## config.mk

```make
export PLATFORM = asap7
export DESIGN_NAME = goertzel_seq_ctrl
export DESIGN_NICKNAME = d
export VERILOG_FILES = /design/src/rtl/goertzel_pkg.sv /design/src/rtl/goertzel_res_fifo.sv /design/src/rtl/goertzel_seq_ctrl.sv
export SDC_FILE = /design/constraint.sdc
export NUM_CORES = 1
export LEC_CHECK = 0
export BUFFER_PORTS_ARGS = -buffer_cell BUFx2_ASAP7_75t_R
export CAP_MARGIN = 20
export CORE_ASPECT_RATIO = 0.5
export CORE_MARGIN = 0.75
export CORE_UTILIZATION = 44
export CORNER = BC
export DETAILED_ROUTE_END_ITERATION = 12
export PLACE_DENSITY = 0.82
export SYNTH_ARGS = -nofsm -noshare
export SYNTH_HDL_FRONTEND = slang
export SYNTH_SLANG_ARGS = --single-unit
```

## constraint.sdc

```tcl
# times in ps, capacitances in fF
create_clock -name i_clk -period 190 [get_ports i_clk]
set_clock_uncertainty 5 [all_clocks]
set_input_delay 38 -clock i_clk [delete_from_list [all_inputs] [get_ports i_clk]]
set_output_delay 38 -clock i_clk [all_outputs]
set_load 1 [all_outputs]
```

## src/rtl/goertzel_pkg.sv

```systemverilog
// Shared types and default widths for the Goertzel sequencer / result collector.
package goertzel_pkg;

    localparam int IW = 12;
    localparam int OW = 32;
    localparam int BW = 16;

    typedef enum logic [1:0] {
        IDLE  = 2'd0,
        FLUSH = 2'd1,
        RUN   = 2'd2,
        DRAIN = 2'd3
    } state_e;

    typedef struct packed {
        logic [OW-1:0] re;
        logic [OW-1:0] im;
        logic [BW-1:0] blk;
        logic          det;
    } res_entry_t;

endpackage

```

## src/rtl/goertzel_res_fifo.sv

```systemverilog
// Two-deep first-word-fall-through FIFO; a pop frees a slot for a push in the same cycle.
module goertzel_res_fifo #(
    parameter int W = 8
) (
    input  logic         i_clk,
    input  logic         i_rst,
    input  logic         i_push,
    input  logic [W-1:0] i_data,
    input  logic         i_pop,
    output logic         o_valid,
    output logic         o_full,
    output logic [W-1:0] o_data
);

    logic [W-1:0] mem_q [2];
    logic [1:0]   count_q, count_d;
    logic         wr_q, wr_d;
    logic         rd_q, rd_d;
    logic         push_ok, pop_ok;

    assign o_valid = (count_q != 2'd0);
    assign o_full  = (count_q == 2'd2);
    assign pop_ok  = i_pop & o_valid;
    assign push_ok = i_push & (~o_full | pop_ok);
    assign o_data  = o_valid ? mem_q[rd_q] : '0;

    // NOTE: every variable gets a default first so no path leaves it unassigned (no latch).
    always_comb begin
        count_d = count_q;
        wr_d    = wr_q;
        rd_d    = rd_q;
        if (push_ok) wr_d = ~wr_q;
        if (pop_ok)  rd_d = ~rd_q;
        case ({push_ok, pop_ok})
            2'b10:   count_d = count_q + 2'd1;
            2'b01:   count_d = count_q - 2'd1;
            default: count_d = count_q;
        endcase
    end

    // NOTE: state updates use <= so every flop samples pre-edge values regardless of block order.
    always_ff @(posedge i_clk) begin
        if (i_rst) begin
            count_q <= 2'd0;
            wr_q    <= 1'b0;
            rd_q    <= 1'b0;
        end else begin
            count_q <= count_d;
            wr_q    <= wr_d;
            rd_q    <= rd_d;
        end
    end

    // NOTE: storage is not reset; o_data is masked by o_valid so stale contents never leak.
    always_ff @(posedge i_clk) begin
        if (push_ok) mem_q[wr_q] <= i_data;
    end

endmodule

```

## src/rtl/goertzel_seq_ctrl.sv

```systemverilog
// Goertzel sequencer: decimated clock enables, flush at block start, Re/Im result buffering.
// Define GOERTZEL_SEQ_DETECT_EN to add the magnitude-squared tone-detect pipeline stage.
module goertzel_seq_ctrl
    import goertzel_pkg::*;
#(
    parameter int IW    = goertzel_pkg::IW,
    parameter int OW    = goertzel_pkg::OW,
    parameter int DECIM = 8,
    parameter int BW    = goertzel_pkg::BW
) (
    input  logic          i_clk,
    input  logic          i_rst,
    input  logic          i_start,
    input  logic          i_stop,
    input  logic          i_sample_stb,
    output logic          o_core_clken,
    output logic          o_core_rst,
    input  logic          i_core_valid,
    input  logic [OW-1:0] i_core_re,
    input  logic [OW-1:0] i_core_im,
    output logic          o_res_valid,
    input  logic          i_res_ready,
    output logic [OW-1:0] o_res_re,
    output logic [OW-1:0] o_res_im,
    output logic [BW-1:0] o_res_blk,
    output logic          o_res_det,
    input  logic [2*OW:0] i_thresh,
    output logic          o_busy,
    output logic          o_overrun
);

    localparam int            CW       = (DECIM > 1) ? $clog2(DECIM) : 1;
    localparam logic [CW-1:0] DEC_LAST = CW'(DECIM - 1);
    localparam int            EW       = 2*OW + BW + 1;

    state_e          state_q, state_d;
    logic [CW-1:0]   dec_cnt_q, dec_cnt_d;
    logic [BW-1:0]   blk_q, blk_d;
    logic            core_valid_q;
    logic            overrun_q, overrun_d;
    logic            flush_entry, capture;
    logic            push, drop, pipe_busy;
    logic [EW-1:0]   push_data, fifo_dout;
    logic            fifo_full;
    logic [IW-1:0]   unused_iw;

    assign unused_iw = '0;

    always_comb begin
        state_d      = state_q;
        dec_cnt_d    = dec_cnt_q;
        o_core_clken = 1'b0;
        o_core_rst   = 1'b0;
        flush_entry  = 1'b0;
        case (state_q)
            IDLE: begin
                if (i_start) begin
                    state_d     = FLUSH;
                    flush_entry = 1'b1;
                end
            end
            FLUSH: begin
                o_core_rst   = 1'b1;
                o_core_clken = 1'b1;
                dec_cnt_d    = '0;
                state_d      = RUN;
            end
            RUN: begin
                // A stop discards the partial block, so it also suppresses a coincident enable.
                if (i_stop) begin
                    state_d = DRAIN;
                end else if (i_sample_stb) begin
                    if (dec_cnt_q == DEC_LAST) begin
                        o_core_clken = 1'b1;
                        dec_cnt_d    = '0;
                    end else begin
                        dec_cnt_d = dec_cnt_q + CW'(1);
                    end
                end
            end
            DRAIN: begin
                if (!o_res_valid && !pipe_busy) state_d = IDLE;
            end
            default: state_d = IDLE;
        endcase
    end

    assign capture = i_core_valid & ~core_valid_q & ((state_q == RUN) | (state_q == DRAIN));
    assign drop    = push & fifo_full & ~(o_res_valid & i_res_ready);

    always_comb begin
        blk_d     = blk_q;
        overrun_d = overrun_q | drop;
        if (flush_entry) begin
            blk_d     = '0;
            overrun_d = 1'b0;
        end else if (capture) begin
            blk_d = blk_q + BW'(1);
        end
    end

    always_ff @(posedge i_clk) begin
        if (i_rst) begin
            state_q      <= IDLE;
            dec_cnt_q    <= '0;
            blk_q        <= '0;
            core_valid_q <= 1'b0;
            overrun_q    <= 1'b0;
        end else begin
            state_q      <= state_d;
            dec_cnt_q    <= dec_cnt_d;
            blk_q        <= blk_d;
            core_valid_q <= i_core_valid;
            overrun_q    <= overrun_d;
        end
    end

`ifdef GOERTZEL_SEQ_DETECT_EN
    logic                   pipe_valid_q, pipe_valid_d;
    logic [OW-1:0]          pipe_re_q, pipe_re_d;
    logic [OW-1:0]          pipe_im_q, pipe_im_d;
    logic [BW-1:0]          pipe_blk_q, pipe_blk_d;
    logic signed [2*OW-1:0] re_sq, im_sq;
    logic [2*OW:0]          mag2;

    always_comb begin
        pipe_valid_d = capture;
        pipe_re_d    = pipe_re_q;
        pipe_im_d    = pipe_im_q;
        pipe_blk_d   = pipe_blk_q;
        if (capture) begin
            pipe_re_d  = i_core_re;
            pipe_im_d  = i_core_im;
            pipe_blk_d = blk_q;
        end
    end

    always_ff @(posedge i_clk) begin
        if (i_rst) begin
            pipe_valid_q <= 1'b0;
            pipe_re_q    <= '0;
            pipe_im_q    <= '0;
            pipe_blk_q   <= '0;
        end else begin
            pipe_valid_q <= pipe_valid_d;
            pipe_re_q    <= pipe_re_d;
            pipe_im_q    <= pipe_im_d;
            pipe_blk_q   <= pipe_blk_d;
        end
    end

    // Squares of signed values are non-negative, so zero-extending each before the add is exact.
    assign re_sq     = $signed(pipe_re_q) * $signed(pipe_re_q);
    assign im_sq     = $signed(pipe_im_q) * $signed(pipe_im_q);
    assign mag2      = {1'b0, re_sq} + {1'b0, im_sq};
    assign push      = pipe_valid_q;
    assign pipe_busy = pipe_valid_q;
    assign push_data = {pipe_re_q, pipe_im_q, pipe_blk_q, (mag2 >= i_thresh)};
`else
    logic unused_thresh;

    assign unused_thresh = ^i_thresh;
    assign push          = capture;
    assign pipe_busy     = 1'b0;
    assign push_data     = {i_core_re, i_core_im, blk_q, 1'b0};
`endif

    goertzel_res_fifo #(
        .W (EW)
    ) u_res_fifo (
        .i_clk   (i_clk),
        .i_rst   (i_rst),
        .i_push  (push),
        .i_data  (push_data),
        .i_pop   (i_res_ready),
        .o_valid (o_res_valid),
        .o_full  (fifo_full),
        .o_data  (fifo_dout)
    );

    assign {o_res_re, o_res_im, o_res_blk, o_res_det} = fifo_dout;
    assign o_busy    = (state_q != IDLE);
    assign o_overrun = overrun_q;

endmodule
```

======== After elaboration in Yosys (flattened, before gate mapping) ========
Memory sizes are Yosys's and may differ from the RTL's. A register that Yosys moved wholly into a read port is not among the register bits.
Index checks and enable logic that the tools add are counted.
storage, ports and cells
  flip-flop bits (word level) ............. 27
  RAM bits ................................ 160
  input port bits ......................... 136
  logic and storage cells ................. 68
  memories ................................ 1
operators by class
  $add $sub $neg .......................... 4
  eq/ne operators ......................... 12
  muxes and demuxes ....................... 21
  bitwise operators ....................... 14
  reduce and logical (&&, ||, !) cells .... 8
memory list
  memory            words  width  rd ports  clocked after Yosys merged registers in  write ports  line                     source
  u_res_fifo.mem_q  2      80     1         1                                        1            goertzel_res_fifo.sv:15  logic [W-1:0] mem_q [2];
operators with widths
  cell                     number
  $mux W81                 1
  $add A16 B1 Y16 const B  1
  $mux W1                  10
  $ne A2 B2 Y1 const B     5
  $mux W3                  3
  $eq A2 B2 Y1 const B     4
  $pmux W2 S4              1
  $reduce_bool A2 Y1       4
  $and A1 B1 Y1            6
  $mux W2                  3
  $pmux W3 S2              1
  $reduce_and A3 Y1        2
  $not A1 Y1               5
  $eq A2 B1 Y1 const B     2
  $pmux W2 S2              1
  $add A3 B1 Y3 const B    1
  $eq A3 B3 Y1 const B     1
  $or A1 B1 Y1             3
  $add A2 B1 Y2 const B    1
  $logic_not A2 Y1         1
  $pmux W1 S2              1
  $reduce_or A2 Y1         1
  $sub A2 B1 Y2 const B    1

======== Longest topological paths before layout ========
Gate-level depths: netlist (run 1).
  word-level depth ........................ 6
  depth in mapped cells ................... 7

======== Modules after synthesis ========
From an unflattened synthesis (run 1), not the netlist that was laid out.
unflattened totals
  cell total of the unflattened synthesis .. 967
  area total of the unflattened synthesis .. 128.552 µm²
by module, submodules not included
  module             times used  cells each  area each (µm²)
  goertzel_res_fifo  1           835         112.164
  goertzel_seq_ctrl  1           132         16.388

======== Worst setup path after synthesis (run 1) ========
Ideal clock, no wire load.
  path type ............................... register -> register
  start point ............................. register blk_q[5]
  end point ............................... register blk_q[15]
  library setup time ...................... 14.9 ps
  arrival ................................. 181.4 ps
  data required time ...................... 170.1 ps
  slack ................................... -11.3 ps
  stages on the path, launching flop included .. 7
  path buffers ............................ 2
  cell sequence ........................... DFFHQNx1 > OR3x1 > BUFx3 > OR4x1 > BUFx2 > OR5x1 > OAI21x1
on the way
  cells in the longest elaborated chain, start to end .. 1
ends and longest elaborated chain
  element                 line                      source
  start, declared         goertzel_seq_ctrl.sv:38   logic [BW-1:0] blk_q, blk_d;
  start signal, assigned  goertzel_seq_ctrl.sv:112  blk_q <= blk_d;
  $add A16 B1 Y16         goertzel_seq_ctrl.sv:98   blk_d = blk_q + BW'(1);
Every way passes these cells.
A chain may end at the register's enable or synchronous reset.

==> summary.txt, run 1 <==
CTS
-----------------------------------------------------------------------------------------
CTS buffer count ...........................................................           17
Library cell used as clock root buffer .....................................        BUFx8
Clock latency at the later pin of the worst-skew pair ......................        61 ps
CTS HTree Levels ...........................................................            4
Clock tree from TritonCTS ..................................................         done
Clock Sink Count ...........................................................          188
Worst-case clock buffer depth ..............................................            2
Clock slew seen by the registers of the worst setup and hold paths .........        12 ps

LOGIC SYNTHESIS
-----------------------------------------------------------------------------------------
Sequential-to-total area share from yosys stat .............................        42.3%
Flop and latch count out of synthesis ......................................          188
Dominant cells by area after synthesis ..................................... DFFHQNx1, AND4x1, AO21x1
Cell type with the largest total area after synthesis ......................     DFFHQNx1
Syn_nets ...................................................................         1187
Synth unique cells .........................................................           30
Mapped Cells ...............................................................         1051
Proportion of register bits with asynchronous set or reset after synthesis .           0%
Ys flop type ...............................................................     DFFHQNx1
Number of warning messages in the yosys log ................................            1
Area share of the largest cell type after synthesis ........................        42.3%
Synthesized cell area ......................................................      130 um2
Synthesized area per cell ..................................................    0.123 um2

OUTCOME
-----------------------------------------------------------------------------------------
Run status ................................................................. finished with violations
Violations in the final reports ............................................ setup timing

ROUTING
-----------------------------------------------------------------------------------------
DRC marker count from the first detailed-route iteration ...................          357
Final wirelength ...........................................................      3650 um
Total number of vias .......................................................        11600
Detail-routed net length per standard cell .................................      2.54 um
Number of antenna-violating nets in the routed design ......................            0
First-pass detailed-route iteration total ..................................            4
Ratio of routed vias to standard cells .....................................         8.06
Post-route DRC .............................................................            0

PLACED DESIGN
-----------------------------------------------------------------------------------------
Count of input and output buffers ..........................................          155
Routability congestion estimate from global placement ......................        0.557
Placed wire-length estimate ................................................      1920 um

DIE
-----------------------------------------------------------------------------------------
Number of placement rows ...................................................           44
Starting utilization of the core area ......................................        45.0%
Die Span Y .................................................................      13.6 um
CORE AREA ..................................................................      288 um2
Die area ...................................................................      352 um2
Boundary Pins ..............................................................          222
Die boundary width .........................................................      25.8 um

FINAL LAYOUT
-----------------------------------------------------------------------------------------
Most frequent cells in the layout .......................................... BUFx2, DFFHQNx1, INVx1, AND4x1, AO21x1
Combined area of the multi-input logic cells ...............................     60.7 um2
Most common library cell in the layout ignoring fill and taps ..............        BUFx2
Total number of nets in the final design ...................................         1473
Synth-to-Final Area Change .................................................        33.1%
Antenna diode instance count ...............................................            0
Storage element area .......................................................     54.9 um2
Filler Cells Inserted ......................................................         1078
Fraction of layout cells with a size suffix above 1 ........................        39.1%

WORST SETUP PATH
-----------------------------------------------------------------------------------------
Arrival time worst endpoint ................................................       212 ps
Max FO, Critical Path ......................................................           15
Crit end category .......................................................... primary output
Type of the worst setup path ............................................... flop to primary output
Worst Path Required ........................................................       147 ps
Critical Path Start Type ...................................................         flop

GLOBAL ROUTE
-----------------------------------------------------------------------------------------
GRT overflow ...............................................................            0
Pin count of the biggest net entering global routing .......................           47
Global Route Usage Sum .....................................................        12.1%
First-pass GRT wire length .................................................      5420 um
Number of global-route vias before repair ..................................        10800

FLOW RUN
-----------------------------------------------------------------------------------------
Max Cap Violations .........................................................            0

TIMING
-----------------------------------------------------------------------------------------
Ratio of final minimum period to clock period ..............................         134%
Worst-case setup margin in the final layout ................................     -65.1 ps
Final setup vio count ......................................................          257
Hold violation total from the final report .................................            0
Unrepaired setup endpoints after global routing ............................          yes
Relative max-transition margin .............................................        75.9%
Setup TNS ..................................................................     -8650 ps
Number of slew-limit violations in the final report ........................            0
Shortest clock period the worst path allows after layout ...................       255 ps
Slew of the pin with the lowest slew margin ................................      77.0 ps
Achievable clock frequency .................................................     3.92 GHz

MIN PATH
-----------------------------------------------------------------------------------------
Min-Delay Path Class ....................................................... input port to flop

POWER AND IR DROP
-----------------------------------------------------------------------------------------
Final Power ................................................................      4.86 mW
Peak supply drop ...........................................................      11.5 mV
Total power density per cell area .......................................... 28200 nW/um2
Leak Pwr ...................................................................       141 nW

stage by stage:
| stage | area [um2] | cells | utilization, % | setup WS [ps] | hold WS, ps |
|---|---|---|---|---|---|
| after detailed placement | 145 | 1266 | 50.2 | -4.83 | 31.4 |
| final | 173 | 1438 | 59.9 | -65.1 | 4.24 |
| after global routing | 173 | 1438 | 59.9 | -68.6 | 2.78 |
| after floorplan | 130 | 1051 | - | -0.0650 | 30.2 |
| after CTS | 170 | 1430 | 59.1 | -59.9 | 0.144 |
| after global placement | 145 | 1266 | 50.2 | -3.65 | 31.0 |
synthesized netlist by cell type, drive strengths merged (2+ instances only):
master / count
AND2: 6
AND3: 11
AND4: 161
AND5: 2
AO21: 133
AOI21: 35
BUF: 108
DFFHQN: 188
INV: 164
NAND2: 85
NAND3: 2
NOR2: 3
NOR3: 6
OA21: 7
OA211: 85
OAI21: 12
OR2: 6
OR3: 17
OR4: 6
OR5: 7
XOR2: 2
cells by family (layout without fill, tap and decap cells):
group           count (synthesis)  count (layout)  synth area share [%]
xor+xnor                        3               3                 0.371
simple gates                  312             315                  23.8
flops                         188             188                  42.3
other cells                     1               1                0.0337
buf+inv                       272             568                  11.7
compound gates                275             275                  21.8
state kept, by name (all words and copies together), names as in the netlist, named ones only:
name                flops
u_res_fifo.count_q      2
u_res_fifo.wr_q         1
dec_cnt_q               3
state_q                 2
blk_q                  16
u_res_fifo.rd_q         1
o_overrun               1
core_valid_q            1
u_res_fifo.mem_q      160
worst max-delay path, stage by stage, from the launching register on:
cell	delay (ps)
DFFHQNx3	52
BUFx6f	20
BUFx12f	19
NAND2x1	8
OA211x2	28
BUFx2	15
worst paths after layout:
| kind | from | end | slack [ps] | cells past startpoint |
|---|---|---|---|---|
| worst max-delay path | flop | o_res_im[1] | -65 | 5 |
| worst max register to register | u_res_fifo.count_q[0] | u_res_fifo.mem_q[1][40] | -29 | 8 |
| worst min-delay path | i_core_valid | core_valid_q | 4 | 3 |
| worst min register to register | o_overrun | o_overrun | 32 | 1 |
power by group:
group | internal, mW | switching, mW
logic | 0.508 | 0.436
clock network | 0.873 | 0.734
registers | 2.08 | 0.234
timing repair:
| item | CTS | global route |
|---|---|---|
| cloned | 34 | 4 |
| pin swaps | 125 | 66 |
| hold buffers | 66 | 0 |
| hold endpoints to repair | 131 | 0 |
| gates resized for setup | 139 | 44 |
| setup endpoints to repair | 217 | 256 |
| setup buffers | 33 | 16 |
metal layers:
layer  wire length [um]  track usage [%]  vias to the layer above
M2                 1130             24.8                     6083
M3                 1890             26.7                     1037
M5                  182             3.77                        4
M7                    8                0                        -
M1                    -                -                     4225
M4                  437             3.14                      237
M6                    1                0                        4
area by class of cell:
type                    count  area share [%]
multi-input cells         593            35.1
flip-flops and latches    188            31.8
repair buffers            372            22.9
inverters                 164            4.19
clock buffers              18            3.12
well taps                  88            1.49
clock inverters            14            1.39
tie cells                   1          0.0253
No activity file was read; power rests on OpenSTA's default activity.
==> run 2, diff against run 1 <==
ABC_AREA = 1   (was not set)
PLACE_DENSITY = 0.83   (was 0.82)
==> run 2 against run 1 <==
Hold slack lost 3.1 ps. Final cell count grew 2.9%. Sequential share of layout area shrank 2.0 points. The run still ends with setup timing unresolved. Die area shrank 1.2%. Via count shrank 7.9%.
==> summary.txt, run 2 <==
CTS
-----------------------------------------------------------------------------------------
Library cell used as clock root buffer .....................................        BUFx8
CTS buffer count ...........................................................           17
Clock Sink Count ...........................................................          188
Worst-case clock buffer depth ..............................................            2
Clock latency at the later pin of the worst-skew pair ......................        61 ps
Clock tree from TritonCTS ..................................................         done
CTS HTree Levels ...........................................................            4
Clock slew seen by the registers of the worst setup and hold paths .........        13 ps

LOGIC SYNTHESIS
-----------------------------------------------------------------------------------------
Flop and latch count out of synthesis ......................................          188
Syn_nets ...................................................................         1125
Mapped Cells ...............................................................          989
Synthesized cell area ......................................................      128 um2
Ys flop type ...............................................................     DFFHQNx1
Area share of the largest cell type after synthesis ........................        42.8%
Cell type with the largest total area after synthesis ......................     DFFHQNx1
Ranking of synthesized cells by instance count ............................. NAND2x1, DFFHQNx1, INVx1
Synth unique cells .........................................................           29
Synthesized area per cell ..................................................    0.129 um2
Proportion of register bits with asynchronous set or reset after synthesis .           0%
Most frequent cell after synthesis .........................................      NAND2x1
Number of warning messages in the yosys log ................................            1
Sequential-to-total area share from yosys stat .............................        42.8%
Dominant cells by area after synthesis ..................................... DFFHQNx1, NAND2x1, OA211x2

DIE
-----------------------------------------------------------------------------------------
Die boundary width .........................................................      25.6 um
Die Span Y .................................................................      13.6 um
CORE AREA ..................................................................      286 um2
Boundary Pins ..............................................................          222
Number of placement rows ...................................................           44
Die area ...................................................................      347 um2
Starting utilization of the core area ......................................        44.7%

POWER AND IR DROP
-----------------------------------------------------------------------------------------
Total power density per cell area .......................................... 43600 nW/um2
Peak supply drop ...........................................................      14.5 mV
Leak Pwr ...................................................................       146 nW

TIMING
-----------------------------------------------------------------------------------------
Final setup vio count ......................................................          245
Ratio of final minimum period to clock period ..............................         137%
Worst-case setup margin in the final layout ................................     -69.9 ps
Number of slew-limit violations in the final report ........................            0
Tightest hold margin .......................................................      1.13 ps
Unrepaired setup endpoints after global routing ............................          yes
Hold violation total from the final report .................................            0
Relative max-transition margin .............................................        72.9%
Achievable clock frequency .................................................     3.85 GHz
Shortest clock period the worst path allows after layout ...................       260 ps
Slew of the pin with the lowest slew margin ................................      86.7 ps

GLOBAL ROUTE
-----------------------------------------------------------------------------------------
First-pass GRT wire length .................................................      4500 um
Pin count of the biggest net entering global routing .......................           23
GRT overflow ...............................................................            0
Number of global-route vias before repair ..................................         9652
Global Route Usage Sum .....................................................        10.1%

MIN PATH
-----------------------------------------------------------------------------------------
Worst hold path cell count .................................................            3
Min-Delay Path Class ....................................................... input port to flop
End point of the most critical hold path ................................... u_res_fifo.mem_q[0][20]
Hold Path Origin ........................................................... i_core_im[4]

FINAL LAYOUT
-----------------------------------------------------------------------------------------
Total number of nets in the final design ...................................         1514
Synth-to-Final Area Change .................................................        43.8%
Post-Layout Inst Area ......................................................      184 um2
Most frequent cells in the layout .......................................... BUFx2, DFFHQNx1, NAND2x1, INVx1, NAND2x2
Max reg flops ..............................................................          160
Filler Cells Inserted ......................................................         1011
Largest registers .......................................................... u_res_fifo.mem_q x160, blk_q x16, dec_cnt_q x3
Most common library cell in the layout ignoring fill and taps ..............        BUFx2
Register with the highest flop count ....................................... u_res_fifo.mem_q
Antenna diode instance count ...............................................            0
Fraction of layout cells with a size suffix above 1 ........................        54.6%

WORST SETUP PATH
-----------------------------------------------------------------------------------------
Delay-heaviest family, CP .................................................. buffers and inverters
Worst r2r dst .............................................................. u_res_fifo.mem_q[0][76]
Depth of the most critical reg-to-reg path .................................            9
Crit end category .......................................................... primary output
Reg2Reg Setup Slack ........................................................       -24 ps
Largest stage delay on the critical path ...................................        50 ps
Worst-path cell chain ...................................................... BUFx6f -> BUFx12f -> BUFx4f -> NAND2x1 -> OA211x2 -> BUFx2
Type of the worst setup path ............................................... flop to primary output
Arrival time worst endpoint ................................................       217 ps
Count of buffer and inverter cells on the critical path ....................            4
Critical Path Start Type ...................................................         flop
Worst Path Required ........................................................       147 ps
Critical path's slowest cell ...............................................     DFFHQNx3
Launching point of the worst reg2reg path .................................. u_res_fifo.count_q[1]
Max FO, Critical Path ......................................................           10

ROUTING
-----------------------------------------------------------------------------------------
Final wirelength ...........................................................      3460 um
Detail-routed net length per standard cell .................................      2.34 um
DRC marker count from the first detailed-route iteration ...................          144
Number of antenna-violating nets in the routed design ......................            0
Total number of vias .......................................................        10700
Post-route DRC .............................................................            0
Ratio of routed vias to standard cells .....................................         7.21
First-pass detailed-route iteration total ..................................            4

OUTCOME
-----------------------------------------------------------------------------------------
Violations in the final reports ............................................ setup timing
Run status ................................................................. finished with violations

FLOW RUN
-----------------------------------------------------------------------------------------
Max Cap Violations .........................................................            0

PLACED DESIGN
-----------------------------------------------------------------------------------------
Pre-CTS WS .................................................................     -13.2 ps
Routability congestion estimate from global placement ......................        0.573
Placed wire-length estimate ................................................      1790 um
Placed inst area ...........................................................      145 um2
Count of input and output buffers ..........................................          155

[run 2: cell types whose count changed in the layout (fill, tap and decap cells not counted), moves of 16 or more]
cell | previous run | this run
AND4x1 | 161 | 1
AO21x1 | 133 | 10
AOI21x1 | 35 | 73
BUFx2 | 211 | 278
BUFx6f | 61 | 30
INVx1 | 161 | 105
NAND2x1 | 82 | 118
NAND2x2 | 3 | 84
NOR2x1 | 3 | 82
NOR2x2 | 1 | 17
OA21x2 | 7 | 80
OAI21x1 | 12 | 37
[run 2: cells by family (layout without fill, tap and decap cells)]
group                     Yosys count  count (layout)  synth area share [%]
and+or+nand+nor                   334             338                  23.8
AOI/OAI and AO/OA                 283             283                  24.8
buffers and inverters             182             580                  8.41
other                               1               1                0.0342
DFF                               188             188                  42.8
xor gates and xnor gates            1               1                 0.125
[run 2: how the worst max path moves through the flow]
stage	from	endpoint	slack, ps	cells after the start
final	flop	o_res_re[20]	-70	6
after global routing	flop	o_res_re[20]	-74	6
after CTS	flop	o_res_im[25]	-62	5
after detailed placement	i_res_ready	u_res_fifo.mem_q[1][33]	-13	8
after global placement	i_res_ready	u_res_fifo.mem_q[1][37]	-11	8
after floorplan	state_q[1]	u_res_fifo.mem_q[0][8]	-13	7
[run 2: worst min-delay path, delay by kind of cell]
| kind | cells | cell delay [ps] |
|---|---|---|
| AO/OA/AOI/OAI | 1 | 16 |
| buffers and inverters | 2 | 24 |
[run 2: cell type report]
| class | count | area (um2) | area share (%) |
|---|---|---|---|
| tie cells | 1 | 0.0437 | 0.0238 |
| clock buffers | 27 | 7.58 | 4.12 |
| well taps | 88 | 2.57 | 1.39 |
| flip-flops and latches | 188 | 54.9 | 29.8 |
| clock inverters | 5 | 0.612 | 0.333 |
| multi-input cells | 622 | 69.1 | 37.5 |
| inverters | 108 | 4.80 | 2.61 |
| repair buffers | 440 | 44.5 | 24.2 |
[run 2: what timing repair did]
item | 4_1_cts | 5_1_grt
hold endpoints to repair | 135 | 12
hold buffers | 134 | 12
gates resized for setup | 75 | 194
cloned | 13 | 25
pin swaps | 5 | 21
setup buffers | 11 | 24
setup endpoints to repair | 143 | 218
[run 2: through the flow]
step / total power [mW] / setup TNS, ps / util (%) / instances
floorplan: 4.62 / -880 / - / 989
global placement: 5.34 / -735 / 50.5 / 1234
detailed placement: 5.38 / -1002 / 50.5 / 1234
CTS: 7.41 / -5205 / 58.9 / 1424
global route: 8.20 / -8289 / 64.3 / 1479
finish: 8.03 / -7134 / 64.3 / 1479
[run 2: per-layer routing]
layer / GRT usage, % / share of wire (%) / vias to the layer above / routed length [um]
M2: 20.9 / 32 / 5735 / 1120
M6: 0 / 0 / 0 / 0
M7: 0 / 0 / - / 0
M1: - / - / 3961 / -
M4: 2.60 / 9.1 / 198 / 313
M3: 22.4 / 54 / 774 / 1850
M5: 2.88 / 4.9 / 2 / 171
[run 2: where the power goes]
| part | switching [mW] | internal [mW] | leakage [nW] |
|---|---|---|---|
| combinational | 1.36 | 2.03 | 111 |
| clock | 0.648 | 1.15 | 7.83 |
| sequential | 0.504 | 2.34 | 27.1 |
| total | 2.51 | 5.52 | 146 |
==> run 3, diff against run 2 <==
CORE_UTILIZATION = 50   (was 44)
PLACE_DENSITY = 0.9   (was 0.83)
==> run 3 against run 2 <==
The run still ends with setup timing unresolved. Hold slack gained 0.23 ps. Via count up 6.1%. Register-to-register slack worse by 9.7 ps. Final area grew 3.5%. Clock power shrank 6%.
==> summary.txt, run 3 (synthesis results as in run 2) <==
GLOBAL ROUTE
---------------------------------------------------------------------------------
GRT overflow .......................................................            0
Pin count of the biggest net entering global routing ...............           45
First-pass GRT wire length .........................................      4730 um
Number of global-route vias before repair ..........................        10200
Global Route Usage Sum .............................................        11.8%

POWER AND IR DROP
---------------------------------------------------------------------------------
Total power density per cell area .................................. 42000 nW/um2
Peak supply drop ...................................................      16.2 mV
Leak Pwr ...........................................................       158 nW

FINAL LAYOUT
---------------------------------------------------------------------------------
Most frequent cells in the layout .................................. BUFx2, DFFHQNx1, NAND2x1, BUFx3, INVx1
Most common library cell in the layout ignoring fill and taps ......        BUFx2
Post-Layout Inst Area ..............................................      191 um2
Synth-to-Final Area Change .........................................        48.9%
Antenna diode instance count .......................................            0
Filler Cells Inserted ..............................................          712
Largest registers .................................................. u_res_fifo.mem_q x160, blk_q x16, dec_cnt_q x3
Fraction of layout cells with a size suffix above 1 ................        57.0%
Total number of nets in the final design ...........................         1560
Max reg flops ......................................................          160
Register with the highest flop count ............................... u_res_fifo.mem_q

CTS
---------------------------------------------------------------------------------
Worst-case clock buffer depth ......................................            2
Library cell used as clock root buffer .............................        BUFx8
CTS HTree Levels ...................................................            4
Clock slew seen by the registers of the worst setup and hold paths .        12 ps
CTS buffer count ...................................................           17
Clock latency at the later pin of the worst-skew pair ..............        62 ps
Clock tree from TritonCTS ..........................................         done
Clock Sink Count ...................................................          188

OUTCOME
---------------------------------------------------------------------------------
Violations in the final reports .................................... setup timing
Run status ......................................................... finished with violations

TIMING
---------------------------------------------------------------------------------
Tightest hold margin ...............................................      1.36 ps
Slew of the pin with the lowest slew margin ........................      64.3 ps
Achievable clock frequency .........................................     3.78 GHz
Worst-case setup margin in the final layout ........................     -74.3 ps
Shortest clock period the worst path allows after layout ...........       264 ps
Hold violation total from the final report .........................            0
Unrepaired setup endpoints after global routing ....................          yes
Relative max-transition margin .....................................        79.9%
Setup TNS ..........................................................     -8342 ps
Ratio of final minimum period to clock period ......................         139%
Final setup vio count ..............................................          247
Number of slew-limit violations in the final report ................            0

WORST SETUP PATH
---------------------------------------------------------------------------------
Worst Path Required ................................................       147 ps
Max FO, Critical Path ..............................................           44
Crit end category .................................................. primary output
Type of the worst setup path ....................................... flop to primary output
Critical path's slowest cell .......................................     DFFHQNx1
Largest stage delay on the critical path ...........................        46 ps
Arrival time worst endpoint ........................................       221 ps
Delay-heaviest family, CP ..........................................   flip-flops
Worst-path cell chain .............................................. NAND2x2 -> BUFx12f -> OA211x2 -> BUFx3
Levels on crit path ................................................            4
Depth of the most critical reg-to-reg path .........................           10
Count of buffer and inverter cells on the critical path ............            2
Critical Path Start Type ...........................................         flop

MIN PATH
---------------------------------------------------------------------------------
Min-Delay Path Class ............................................... input port to flop
Worst hold path cell count .........................................            3

ROUTING
---------------------------------------------------------------------------------
Final wirelength ...................................................      3970 um
Total number of vias ...............................................        11300
Detail-routed net length per standard cell .........................      2.61 um
First-pass detailed-route iteration total ..........................            4
Ratio of routed vias to standard cells .............................         7.45
Post-route DRC .....................................................            0
DRC marker count from the first detailed-route iteration ...........          209
Number of antenna-violating nets in the routed design ..............            0

PLACED DESIGN
---------------------------------------------------------------------------------
Placed inst area ...................................................      144 um2
Count of input and output buffers ..................................          155
Routability congestion estimate from global placement ..............        0.554
Placed wire-length estimate ........................................      1740 um

DIE
---------------------------------------------------------------------------------
Boundary Pins ......................................................          222
Die Span Y .........................................................      12.8 um
Die area ...........................................................      309 um2
Die boundary width .................................................      24.1 um
CORE AREA ..........................................................      250 um2
Starting utilization of the core area ..............................        51.2%
Number of placement rows ...........................................           41

FLOW RUN
---------------------------------------------------------------------------------
Max Cap Violations .................................................            0

[run 3: worst min-delay path, stage by stage]
cell    delay (ps)
BUFx2           11
BUFx2           13
OA21x2          16
[run 3: per-stage QoR]
step	utilization (%)	std cells	power, mW	setup WS, ps
2_1_floorplan	-	989	4.62	-13.3
3_3_place_gp	57.6	1227	5.27	-14.0
3_5_place_dp	57.6	1227	5.32	-16.0
4_1_cts	68.3	1440	7.41	-63.8
5_1_grt	76.3	1519	8.16	-79.9
6_report	76.3	1519	8.00	-74.3
[run 3: final cells by class]
cell class | count | area, um2 | share of cell area, %
clock inverter | 6 | 0.598 | 0.314
multi-input combinational | 620 | 69.4 | 36.4
tie | 1 | 0.0437 | 0.0230
clock buffer | 26 | 6.81 | 3.57
timing repair buffer | 488 | 51.7 | 27.1
tap | 82 | 2.39 | 1.25
inverter | 108 | 4.81 | 2.53
sequential | 188 | 54.9 | 28.8
[run 3: timing repair]
action / in CTS / in global routing
hold endpoints to repair: 135 / 25
setup endpoints to repair: 162 / 236
gates resized for setup: 135 / 249
pin swaps: 13 / 15
cloned: 6 / 30
setup buffers: 26 / 29
hold buffers: 149 / 25
[run 3: final timing paths]
check                           slack, ps                 endpoint                    start
worst max register to register        -34  u_res_fifo.mem_q[0][36]    u_res_fifo.count_q[1]
worst min-delay path                    1  u_res_fifo.mem_q[0][40]            i_core_im[24]
worst max-delay path                  -74             o_res_im[18]    u_res_fifo.count_q[1]
worst min register to register         31  u_res_fifo.mem_q[1][42]  u_res_fifo.mem_q[1][42]
[run 3: routing by layer]
metal	GRT usage [%]	up-vias	wire length, um
M3	27.9	941	2120
M2	22.3	6073	1200
M1	-	4051	-
M6	0	4	2
M7	0	-	6
M5	3.38	6	203
M4	3.46	241	432
[run 3: report_power, final]
| group | internal (mW) | switching, mW | leakage [nW] | total (mW) |
|---|---|---|---|---|
| combinational | 2.08 | 1.39 | 124 | 3.47 |
| sequential | 2.34 | 0.499 | 27.1 | 2.84 |
| clock | 1.03 | 0.664 | 7.20 | 1.70 |
| total | 5.45 | 2.55 | 158 | 8.00 |
